--- src/rtl/param_event_counter.sv ---
// param_event_counter
//   Multi-channel event counter with a single request/acknowledge readout port.
//   Each channel counts its inc_i strobe, either wrapping (with a sticky
//   overflow flag) or saturating at the maximum value. A read captures the
//   selected counter and its overflow flag into a holding register, which is
//   presented until the consumer acknowledges. Optionally, an accepted read
//   zeroes the selected channel.
//
// Ports
//   clk          rising-edge clock
//   rst_n        asynchronous active-low reset
//   inc_i        per-channel increment strobe
//   clr_i        synchronous clear of all counters and overflow flags
//   rd_req_i     read request (accepted only in IDLE)
//   rd_sel_i     channel to read, sampled with rd_req_i
//   rd_ack_i     consumer acknowledge of presented data
//   rd_valid_o   rd_data_o / rd_ovf_o / rd_err_o valid
//   rd_data_o    captured counter value
//   rd_ovf_o     captured overflow flag
//   rd_err_o     requested channel does not exist
//   busy_o       FSM in PRESENT
//
// States
//   IDLE    | waiting for rd_req_i; next request is captured on the edge it is seen
//   PRESENT | captured data held on the read outputs until rd_ack_i
module param_event_counter #(
  parameter int WIDTH         = 8,
  parameter int CHANNELS      = 4,
  parameter bit SATURATE      = 1'b0,
  parameter bit CLEAR_ON_READ = 1'b0,
  parameter int RESET_VALUE   = 0,
  localparam int SEL_W        = (CHANNELS > 1) ? $clog2(CHANNELS) : 1
) (
  input  logic                clk,
  input  logic                rst_n,
  input  logic [CHANNELS-1:0] inc_i,
  input  logic                clr_i,
  input  logic                rd_req_i,
  input  logic [SEL_W-1:0]    rd_sel_i,
  input  logic                rd_ack_i,
  output logic                rd_valid_o,
  output logic [WIDTH-1:0]    rd_data_o,
  output logic                rd_ovf_o,
  output logic                rd_err_o,
  output logic                busy_o
);

  typedef enum logic {
    IDLE    = 1'b0,
    PRESENT = 1'b1
  } state_e;

  localparam logic [WIDTH-1:0] CNT_MAX = '1;
  localparam logic [WIDTH-1:0] CNT_RST = WIDTH'(RESET_VALUE);
  localparam logic [WIDTH-1:0] CNT_ONE = WIDTH'(1);
  // One extra bit so CHANNELS itself is representable (e.g. 16 with SEL_W=4).
  localparam logic [SEL_W:0]   CH_LIM  = (SEL_W + 1)'(CHANNELS);

  state_e              state_q, state_d;
  logic [WIDTH-1:0]    cnt_q [CHANNELS];
  logic [WIDTH-1:0]    cnt_d [CHANNELS];
  logic [CHANNELS-1:0] ovf_q, ovf_d;
  logic [WIDTH-1:0]    data_q, data_d;
  logic                rd_ovf_q, rd_ovf_d;
  logic                err_q, err_d;

  logic                accept;
  logic                sel_legal;
  logic                rd_clear;
  logic [SEL_W-1:0]    sel_idx;
  logic [WIDTH-1:0]    sel_cnt;
  logic                sel_ovf;

  // With a single channel the select input carries no information.
  assign sel_idx   = (CHANNELS == 1) ? '0 : rd_sel_i;
  assign sel_legal = (CHANNELS == 1) ? 1'b1 : ({1'b0, rd_sel_i} < CH_LIM);
  assign accept    = (state_q == IDLE) && rd_req_i;
  assign rd_clear  = CLEAR_ON_READ && accept && sel_legal;

  // Loop-based mux keeps out-of-range selects from indexing past the array.
  always_comb begin
    sel_cnt = '0;
    sel_ovf = 1'b0;
    for (int k = 0; k < CHANNELS; k++) begin
      if (sel_idx == SEL_W'(k)) begin
        sel_cnt = cnt_q[k];
        sel_ovf = ovf_q[k];
      end
    end
  end

  always_comb begin
    cnt_d = cnt_q;
    ovf_d = ovf_q;
    for (int k = 0; k < CHANNELS; k++) begin
      if (clr_i) begin
        cnt_d[k] = CNT_RST;
        ovf_d[k] = 1'b0;
      end else if (rd_clear && (sel_idx == SEL_W'(k))) begin
        // Same-cycle increment is not lost: the cleared counter starts at 1.
        cnt_d[k] = inc_i[k] ? CNT_ONE : '0;
        ovf_d[k] = 1'b0;
      end else if (inc_i[k]) begin
        if (cnt_q[k] == CNT_MAX) begin
          ovf_d[k] = 1'b1;
          cnt_d[k] = SATURATE ? CNT_MAX : '0;
        end else begin
          cnt_d[k] = cnt_q[k] + CNT_ONE;
        end
      end
    end
  end

  always_comb begin
    state_d  = state_q;
    data_d   = data_q;
    rd_ovf_d = rd_ovf_q;
    err_d    = err_q;
    case (state_q)
      IDLE: begin
        if (rd_req_i) begin
          state_d  = PRESENT;
          data_d   = sel_legal ? sel_cnt : '0;
          rd_ovf_d = sel_legal & sel_ovf;
          err_d    = ~sel_legal;
        end
      end
      PRESENT: begin
        // Data and overflow stay on the bus after ack; only err is retired.
        if (rd_ack_i) begin
          state_d = IDLE;
          err_d   = 1'b0;
        end
      end
      default: state_d = IDLE;
    endcase
  end

  always_ff @(posedge clk or negedge rst_n) begin
    if (!rst_n) begin
      state_q  <= IDLE;
      data_q   <= '0;
      rd_ovf_q <= 1'b0;
      err_q    <= 1'b0;
      ovf_q    <= '0;
      for (int k = 0; k < CHANNELS; k++) begin
        cnt_q[k] <= CNT_RST;
      end
    end else begin
      state_q  <= state_d;
      data_q   <= data_d;
      rd_ovf_q <= rd_ovf_d;
      err_q    <= err_d;
      ovf_q    <= ovf_d;
      cnt_q    <= cnt_d;
    end
  end

  assign rd_valid_o = (state_q == PRESENT);
  assign busy_o     = (state_q == PRESENT);
  assign rd_data_o  = data_q;
  assign rd_ovf_o   = rd_ovf_q;
  assign rd_err_o   = err_q;

endmodule

--- config.mk ---
export PLATFORM = asap7
export DESIGN_NAME = param_event_counter
export DESIGN_NICKNAME = d
export VERILOG_FILES = /design/src/rtl/param_event_counter.sv
export SDC_FILE = /design/constraint.sdc
export NUM_CORES = 1
export LEC_CHECK = 0
export ABC_AREA = 1
export BUFFER_PORTS_ARGS = -buffer_cell BUFx2_ASAP7_75t_R
export CAP_MARGIN = 30
export CELL_PAD_IN_SITES_DETAIL_PLACEMENT = 1
export CELL_PAD_IN_SITES_GLOBAL_PLACEMENT = 2
export CORE_MARGIN = 3
export CORE_UTILIZATION = 44
export CORNER = BC
export DETAILED_ROUTE_END_ITERATION = 10
export PLACE_DENSITY = 0.89
export SETUP_SLACK_MARGIN = 5.0
export SYNTH_ARGS = -nofsm -noshare
export SYNTH_HDL_FRONTEND = slang
export SYNTH_SLANG_ARGS = --single-unit
--- constraint.sdc ---
# times in ps, capacitances in fF
create_clock -name clk -period 320 [get_ports clk]
set_input_delay 32 -clock clk [delete_from_list [all_inputs] [get_ports clk]]
set_output_delay 32 -clock clk [all_outputs]
set_load 1 [all_outputs]
# Word-level counts from Yosys, hierarchy flattened
# Index checks and enable logic that the tools add are counted.
[totals]
out_inout_bits = 12
reg_bits = 47
n_memories = 0
inputBits = 11
latchBits = 0
mem_bits_rw = 0
elab_cells = 79
romBits = 0
[classes]
n_div = 0
bitwise_logic = 1
addsub = 4
n_reduce_logical = 15
n_lt_le_gt_ge = 0
n_eq_ne = 9
multipliers = 0
shifts = 0
muxes = 38
[ops]
columns = ["operator", "n"]
rows = [
  ["$mux 8", 16],
  ["$add 8x1->8 const B", 4],
  ["$eq 8x8->1 const B", 4],
  ["$mux 1", 20],
  ["$reduce_bool 2->1", 8],
  ["$reduce_and 2->1", 6],
  ["$eq 2x2->1 const B", 2],
  ["$ne 2x2->1 const B", 2],
  ["$pmux 1 s2", 2],
  ["$eq 2x1->1 const B", 1],
  ["$logic_not 2->1", 1],
  ["$not 1->1", 1],
]

# Longest topological paths before layout
# Gate-level depths: netlist of run 1.
[logic_depth]
ltp_word = 5
depth_mapped = 6
depth_no_buf = 6

# Least setup slack after synthesis of run 1
# OpenSTA, ideal clock, no wires.
[synth_timing]
path_kind = "register to register"
from = "reg cnt_q[17] in the netlist's numbering"
to = "reg cnt_q[19] in the netlist's numbering"
setup_time_ps = 14.8
required_time_ps = 305.2
stages_incl_launch_ff = 7
setup_slack_ps = 173.3
path_buffers = 0
synth_period_minus_slack_ps = 146.7
t_arrival_ps = 131.9
path_cell_list = "DFFASRHQNx1 > NOR2x2 > NAND2x1 > NOR2x1 > INVx1 > NAND2x1 > AND3x2"
[synth_between]
elab_chain_len = 4
elab_cells_between_ends = 5
classes_between = "1 x add/sub; 1 x eq/ne; 3 x mux"
[synth_lines]
columns = ["element", "line", "text"]
rows = [
  ["from (decl)", "60", "logic [WIDTH-1:0] cnt_q [CHANNELS];"],
  ["from (signal assigned)", "155", "cnt_q <= cnt_d;"],
  ["$add 8x1->8 or $eq 8x8->1 (tied branches)", "108, 104", ""],
  ["$mux 8 *", "104", "if (cnt_q[k] == CNT_MAX) begin"],
  ["$mux 8 *", "103", "end else if (inc_i[k]) begin"],
  ["$mux 8 *", "96", "if (clr_i) begin"],
]
# Every way passes the cells marked *; elsewhere a longest branch is shown, timed or not. The select of a mux whose other input is x is not followed.
# A chain may end at the register's enable or synchronous reset.

# Worst setup path in the final report of run 1
[layout_timing]
from = "reg state_q (netlist: busy_o)"
to = "reg data_q[5] (netlist: rd_data_o[5])"
[layout_between]
elab_chain_len = 2
[layout_lines]
columns = ["element", "line", "text"]
rows = [
  ["from (decl)", "59", "state_e state_q, state_d;"],
  ["from (signal assigned)", "150", "state_q <= state_d;"],
  ["$not 1->1 (no source line)", "-", ""],
  ["$reduce_and 2->1 (no source line)", "-", ""],
  ["to (signal assigned)", "151", "data_q <= data_d;"],
  ["to (decl)", "63", "logic [WIDTH-1:0] data_q, data_d;"],
]
# No other way between the ends.

==> impl_metrics.json, run 1 <==
{
  "postPlaceCellArea_um2": 49.3,
  "seq_area_frac_synth_pct": 39.1,
  "drt-initial-drc-count": 36,
  "drive_above_1_share_pct": 20.3,
  "yosys_warnings": 1,
  "crit_family": "flip-flops",
  "clkTransAtPathRegs_ps": 32,
  "ios": 23,
  "syn_area_um2": 44.6,
  "power.share.switching_pct": 36.1,
  "cp.required_ps": 348,
  "clkPwrFrac_pct": 34.4,
  "fp-row-count": 36,
  "ant_nets": 0,
  "powerDensity_mw_per_mm2": 7670,
  "num-fill-cells": 724,
  "holdCritPathClass": "in2reg",
  "maxCapViolCount": 0,
  "hold_viol_final": 0,
  "cts_post_setup_buffers_inserted": 0,
  "preCtsSetupSlack_ps": 137,
  "initial_core_util_pct": 45.9,
  "cts_root_buffer": "BUFx2",
  "fin_setup_tns_ps": 0,
  "insertion_delay_ps": 43,
  "reg2reg_from": "busy_o",
  "skew_ps": 5.14,
  "grt_util_all_layers_pct": 4.16,
  "crit_cells": 4,
  "setup_ws_ps": 156,
  "num_vias": 2856,
  "first_global_vias": 2779,
  "p_switching_w": 0.000139,
  "coreArea_um2": 97.1,
  "outcome": "complete, no violations",
  "end_kind": "flop",
  "crit_end": "rd_data_o[5]",
  "grt_pass1_wl_mm": 1.41,
  "finalSetupViolations": 0,
  "final_common_cell": "INVx1",
  "synth-xor-area-share_pct": 1.14,
  "leakagePower_nw": 22.0,
  "total_power_w": 0.000385,
  "path_class": "reg2reg",
  "dieArea_um2": 258,
  "cts_buffer_depth": 2,
  "m2_length_um": 379,
  "synth_compound_area_share_pct": 21.2,
  "crit_path_max_fanout": 16,
  "drtPass1Iterations": 2,
  "dr_wl_m3_um": 427,
  "die_y_um": 16.1,
  "p_seq_share_pct": 42.0,
  "stdcell_area_um2": 50.2,
  "slowest_stage": "DFFASRHQNx1",
  "slowest_delay_ps": 52,
  "combPwrFrac_pct": 23.6,
  "antennaDiodeCount": 0,
  "crit_arrival_ps": 192,
  "intPower_w": 0.000246,
  "synth_comb_area_leader": "simple AND/OR/NAND/NOR gates",
  "area_growth_pct": 12.5,
  "yosysUniqueCellTypes": 32,
  "maxSlewViolCount": 0,
  "ys_ff_latch": 46,
  "final_cell_mix": "INVx1 (49), DFFASRHQNx1 (46), TIEHIx1 (46)",
  "numPortBuffers": 21,
  "maxSlewHeadroom_pct": 51.3,
  "r2r_slack_ps": 156,
  "fin_crit_sh_pct": 51.2,
  "routedWlPerCell_um": 1.86,
  "yosys.area_share.simple_pct": 30.4,
  "rsz0062_at_grt": "no",
  "path_cells": "AND2x2, INVx1, AO21x1, OAI22x1",
  "timing.rr.end": "rd_data_o[5]",
  "post_cts_resized": 0,
  "synth_fa_ha_area_share_pct": 0,
  "syn-instance-count": 334,
  "cts.htree.levels": 2,
  "num-nets-final": 410,
  "reg2regPathDepth": 4,
  "holdBufCountCts": 1,
  "totalWireLength_um": 878,
  "die_w_um": 16.1,
  "cts_sinks": 46,
  "critPathBufInv": 1,
  "critPathLaunch": "busy_o",
  "fmax_ghz": 6.11,
  "dpl.hpwl_um": 693,
  "critPathLaunchType": "flop",
  "wl_m4_um": 49,
  "grt_max_degree": 47,
  "avgViaCountPerCell": 6.05,
  "cts_made_buffers": 5,
  "synth.avg_cell_area_um2": 0.134,
  "drcViolationCount": 0,
  "grt_overflow_total": 0,
  "worstMarginPinSlew_ps": 156,
  "period_needed_ps": 164,
  "cts_tree": "done",
  "vdd_drop_max_mv": 2.25,
  "gp_congestion": 0.529
}
-- per-stage QoR --
stage,hold WS [ps],instances,util (%)
4_1_cts,2.38,472,51.7
2_1_floorplan,15.1,379,-
3_5_place_dp,39.5,463,50.7
5_1_grt,0.301,472,51.7
6_report,2.70,472,51.7
3_3_place_gp,39.1,463,50.7
-- cells in the mapped netlist --
| master | number | area (um^2) |
|---|---|---|
| AND2x4 | 1 | 0.146 |
| OR4x1 | 3 | 0.306 |
| NOR3x1 | 3 | 0.481 |
| NOR2x2 | 6 | 0.875 |
| BUFx2 | 5 | 0.365 |
| AND4x1 | 3 | 0.306 |
| TIEHIx1 | 1 | 0.0437 |
| AOI22x1 | 2 | 0.292 |
| NAND2x1 | 42 | 3.67 |
| AND2x2 | 12 | 1.05 |
| OAI21x1 | 29 | 3.38 |
| BUFx3 | 2 | 0.175 |
| INVx3 | 2 | 0.146 |
| NAND3x1 | 6 | 0.962 |
| DFFASRHQNx1 | 46 | 17.4 |
| BUFx12f | 1 | 0.262 |
| AND3x1 | 8 | 0.700 |
| XOR2x1 | 2 | 0.350 |
| AO21x1 | 11 | 0.962 |
| INVx1 | 49 | 2.14 |
| AND3x2 | 5 | 0.510 |
| NAND3x2 | 1 | 0.292 |
| NAND2x2 | 4 | 0.583 |
| OAI22x1 | 9 | 1.31 |
| XOR2x2 | 1 | 0.160 |
| BUFx6f | 1 | 0.146 |
| INVx2 | 5 | 0.292 |
| TIELOx1 | 1 | 0.0437 |
| OA21x2 | 14 | 1.43 |
| NOR2x1 | 42 | 3.67 |
| AOI211x1 | 2 | 0.350 |
| AOI21x1 | 15 | 1.75 |
-- flip-flops by register name, indices dropped and copies added (netlist names) --
register and flops:
busy_o 1, ovf_q 4, cnt_q 32, rd_ovf_o 1
rd_data_o 8
-- cells by family after synthesis --
logic type             count (synthesis)
XOR/XNOR                               3
other                                  2
flip-flops                            46
AO/OA/AOI/OAI                         82
AND/OR/NAND/NOR                      136
buffers and inverters                 65
-- power groups by stage --
stage                     Combinational (W)  Sequential, W  Clock, W
after global routing              0.0000975       0.000163  0.000140
after detailed placement          0.0000922       0.000166         0
after floorplan                   0.0000686       0.000165         0
after CTS                         0.0000927       0.000162  0.000135
final                             0.0000910       0.000162  0.000132
after global placement            0.0000915       0.000166         0
-- cell type report --
| cell class | count | area [um^2] | area share [%] |
|---|---|---|---|
| Clock buffer | 8 | 0.846 | 1.69 |
| Inverter | 56 | 2.58 | 5.14 |
| Multi-Input combinational cell | 221 | 23.5 | 46.9 |
| Sequential cell | 46 | 17.4 | 34.8 |
| Tap cell | 72 | 2.10 | 4.18 |
| Tie cell | 47 | 2.06 | 4.10 |
| Timing Repair Buffer | 22 | 1.60 | 3.20 |
-- per-layer routing --
| layer | vias up | track usage [%] | share of wire (%) |
|---|---|---|---|
| M1 | 1143 | - | - |
| M2 | 1623 | 9.71 | 43 |
| M3 | 74 | 8.18 | 49 |
| M4 | 16 | 1.18 | 5.6 |
| M5 | 0 | 1.03 | 2.5 |
| M6 | 0 | 0 | 0 |
| M7 | - | 0 | 0 |
-- worst min-delay path by stage --
stage	startpoint	end	slack, ps	depth (start not counted)
floorplan	rst_n	busy_o	15	0
global placement	ovf_q[2]	ovf_q[2]	39	1
detailed placement	rd_ovf_o	rd_ovf_o	40	1
CTS	rd_ack_i	busy_o	2	3
global route	rd_ack_i	busy_o	0.3	3
finish	rd_ack_i	busy_o	3	3
-- worst reg2reg max path: stages (launching register included) --
cell         delay (ps)
DFFASRHQNx1          52
AND2x2               37
INVx1                29
AO21x1               23
OAI22x1              10
No activity file was read; power rests on OpenSTA's default activity.
==> inputs of run 2 (changes only) <==
--- a/config.mk
+++ b/config.mk
@@ -11,10 +11,10 @@
 export CELL_PAD_IN_SITES_DETAIL_PLACEMENT = 1
 export CELL_PAD_IN_SITES_GLOBAL_PLACEMENT = 2
 export CORE_MARGIN = 3
-export CORE_UTILIZATION = 44
+export CORE_UTILIZATION = 41
 export CORNER = BC
 export DETAILED_ROUTE_END_ITERATION = 10
-export PLACE_DENSITY = 0.89
+export PLACE_DENSITY = 0.84
 export SETUP_SLACK_MARGIN = 5.0
 export SYNTH_ARGS = -nofsm -noshare
 export SYNTH_HDL_FRONTEND = slang
==> constraint.sdc (replaced) <==
# times in ps, capacitances in fF
create_clock -name clk -period 158 [get_ports clk]
set_input_delay 15.8 -clock clk [delete_from_list [all_inputs] [get_ports clk]]
set_output_delay 15.8 -clock clk [all_outputs]
set_load 1 [all_outputs]
==> run 2 against run 1 <==
Critical path depth rose by 1; hold slack got worse by 0.24 ps; non-clock buffer count rose by 35; combinational power rose by 130%; wire length rose by 8.1%; sequential power rose by 100%; first-iteration DRC count fell by 17%; count of clock-buffer cells in the layout fell by 1.
==> impl_metrics.json, run 2 (synthesis gave the netlist of run 1 again) <==
{
  "outcome": "complete, no violations",
  "avgViaCountPerCell": 5.97,
  "die_w_um": 16.4,
  "gp_congestion": 0.536,
  "clkPwrFrac_pct": 27.0,
  "end_kind": "flop",
  "final_cell_mix": "INVx1 (49), DFFASRHQNx1 (46), TIEHIx1 (46)",
  "grt_pass1_wl_mm": 1.50,
  "coreArea_um2": 104,
  "dpl.hpwl_um": 765,
  "final_common_cell": "INVx1",
  "rsz0062_at_grt": "yes",
  "holdCritPathClass": "in2reg",
  "reg2regPathDepth": 5,
  "fp-row-count": 37,
  "maxSlewViolCount": 0,
  "fin_crit_sh_pct": 94.5,
  "maxCapViolCount": 0,
  "finalSetupViolations": 0,
  "register_area_um2": 17.4,
  "p_switching_w": 0.000283,
  "fin_setup_tns_ps": 0,
  "num-nets-final": 445,
  "crit_arrival_ps": 178,
  "r2r_slack_ps": 9,
  "cts_tree": "done",
  "dieArea_um2": 270,
  "path_class": "reg2reg",
  "timing.rr.end": "cnt_q[27]",
  "first_global_vias": 2996,
  "drcViolationCount": 0,
  "critPathLaunchType": "flop",
  "skew_ps": 3.04,
  "maxSlewHeadroom_pct": 79.6,
  "routedWlPerCell_um": 1.87,
  "vdd_drop_max_mv": 5.70,
  "power.share.switching_pct": 38.5,
  "area_growth_pct": 19.7,
  "fmax_ghz": 6.70,
  "total_power_w": 0.000734,
  "cts_made_buffers": 5,
  "initial_core_util_pct": 43.1,
  "drive_above_1_share_pct": 27.0,
  "powerDensity_mw_per_mm2": 13800,
  "cts_root_buffer": "BUFx2",
  "top_register": "cnt_q",
  "num-fill-cells": 741,
  "multi_input_area_um2": 24.0,
  "reg2reg_from": "cnt_q[24]",
  "insertion_delay_ps": 41,
  "die_y_um": 16.4,
  "stdcell_area_um2": 53.4,
  "numPortBuffers": 21,
  "postPlaceCellArea_um2": 51.3,
  "cts.htree.levels": 2,
  "hold_viol_final": 0,
  "holdPathEnd": "cnt_q[0]",
  "fin_cells": 508,
  "num_vias": 3034,
  "intPower_w": 0.000451,
  "grt_max_degree": 20,
  "cts_sinks": 46,
  "cts_buffer_depth": 2,
  "p_seq_share_pct": 44.4,
  "ios": 23,
  "hp-start": "inc_i[3]",
  "period_needed_ps": 149,
  "largest_register_ffs": 32,
  "crit_path_max_fanout": 4,
  "whs_path_depth": 4,
  "clkTransAtPathRegs_ps": 29,
  "combPwrFrac_pct": 28.6,
  "drt-initial-drc-count": 30,
  "grt_overflow_total": 0,
  "totalWireLength_um": 949,
  "grt_util_all_layers_pct": 4.34,
  "dp.cells": 486,
  "cp.required_ps": 187,
  "drtPass1Iterations": 2,
  "leakagePower_nw": 25.5,
  "antennaDiodeCount": 0,
  "worstMarginPinSlew_ps": 65.2,
  "ant_nets": 0
}
[run 2: final cells by class]
class	instances	area share (%)
Clock buffer	7	0.956
Inverter	56	4.83
Multi-Input combinational cell	221	44.9
Sequential cell	46	32.7
Tap cell	74	4.04
Tie cell	47	3.85
Timing Repair Buffer	57	8.74
[run 2: through the flow]
stage               worst slack, ps  util [%]  hold slack, ps
floorplan                      11.3         -           -1.10
global placement               11.1      49.5            23.6
detailed placement             7.90      49.5            23.6
CTS                            5.12      50.7           0.127
global route                   2.82      51.5            1.81
finish                         8.66      51.5            2.46
[run 2: power groups by stage]
stage | Combinational [W] | Sequential [W] | Clock (W)
global placement | 0.000198 | 0.000335 | 0
global route | 0.000225 | 0.000328 | 0.000210
detailed placement | 0.000200 | 0.000336 | 0
CTS | 0.000208 | 0.000327 | 0.000200
finish | 0.000210 | 0.000326 | 0.000198
floorplan | 0.000139 | 0.000334 | 0
[run 2: per-layer routing]
metal,track usage [%],routed length (um)
M2,10.1,403
M7,0,0
M5,1.15,26
M6,0,0
M3,8.54,462
M4,1.22,56
[run 2: timing repair]
action	CTS	global route
hold buffers	9	0
gates resized for setup	0	5
setup buffers	1	5
endpoints found under the setup margin	2	13
cloned	0	0
endpoints found under the hold margin	24	0
[run 2: worst max-delay path, cell delays in order, from the launching register on]
cell,delay (ps)
DFFASRHQNx1,58
INVx1,17
AND3x4,24
NAND2x1,10
NAND2x1,9
AND3x1,18
[run 2: how the worst max path moves through the flow]
stage | from | end | slack (ps) | depth (start not counted)
finish | cnt_q[24] | cnt_q[27] | 9 | 5
global route | cnt_q[24] | cnt_q[27] | 3 | 5
CTS | cnt_q[8] | cnt_q[11] | 5 | 5
detailed placement | cnt_q[8] | cnt_q[11] | 8 | 5
global placement | cnt_q[8] | cnt_q[11] | 11 | 5
floorplan | cnt_q[17] | cnt_q[19] | 11 | 6
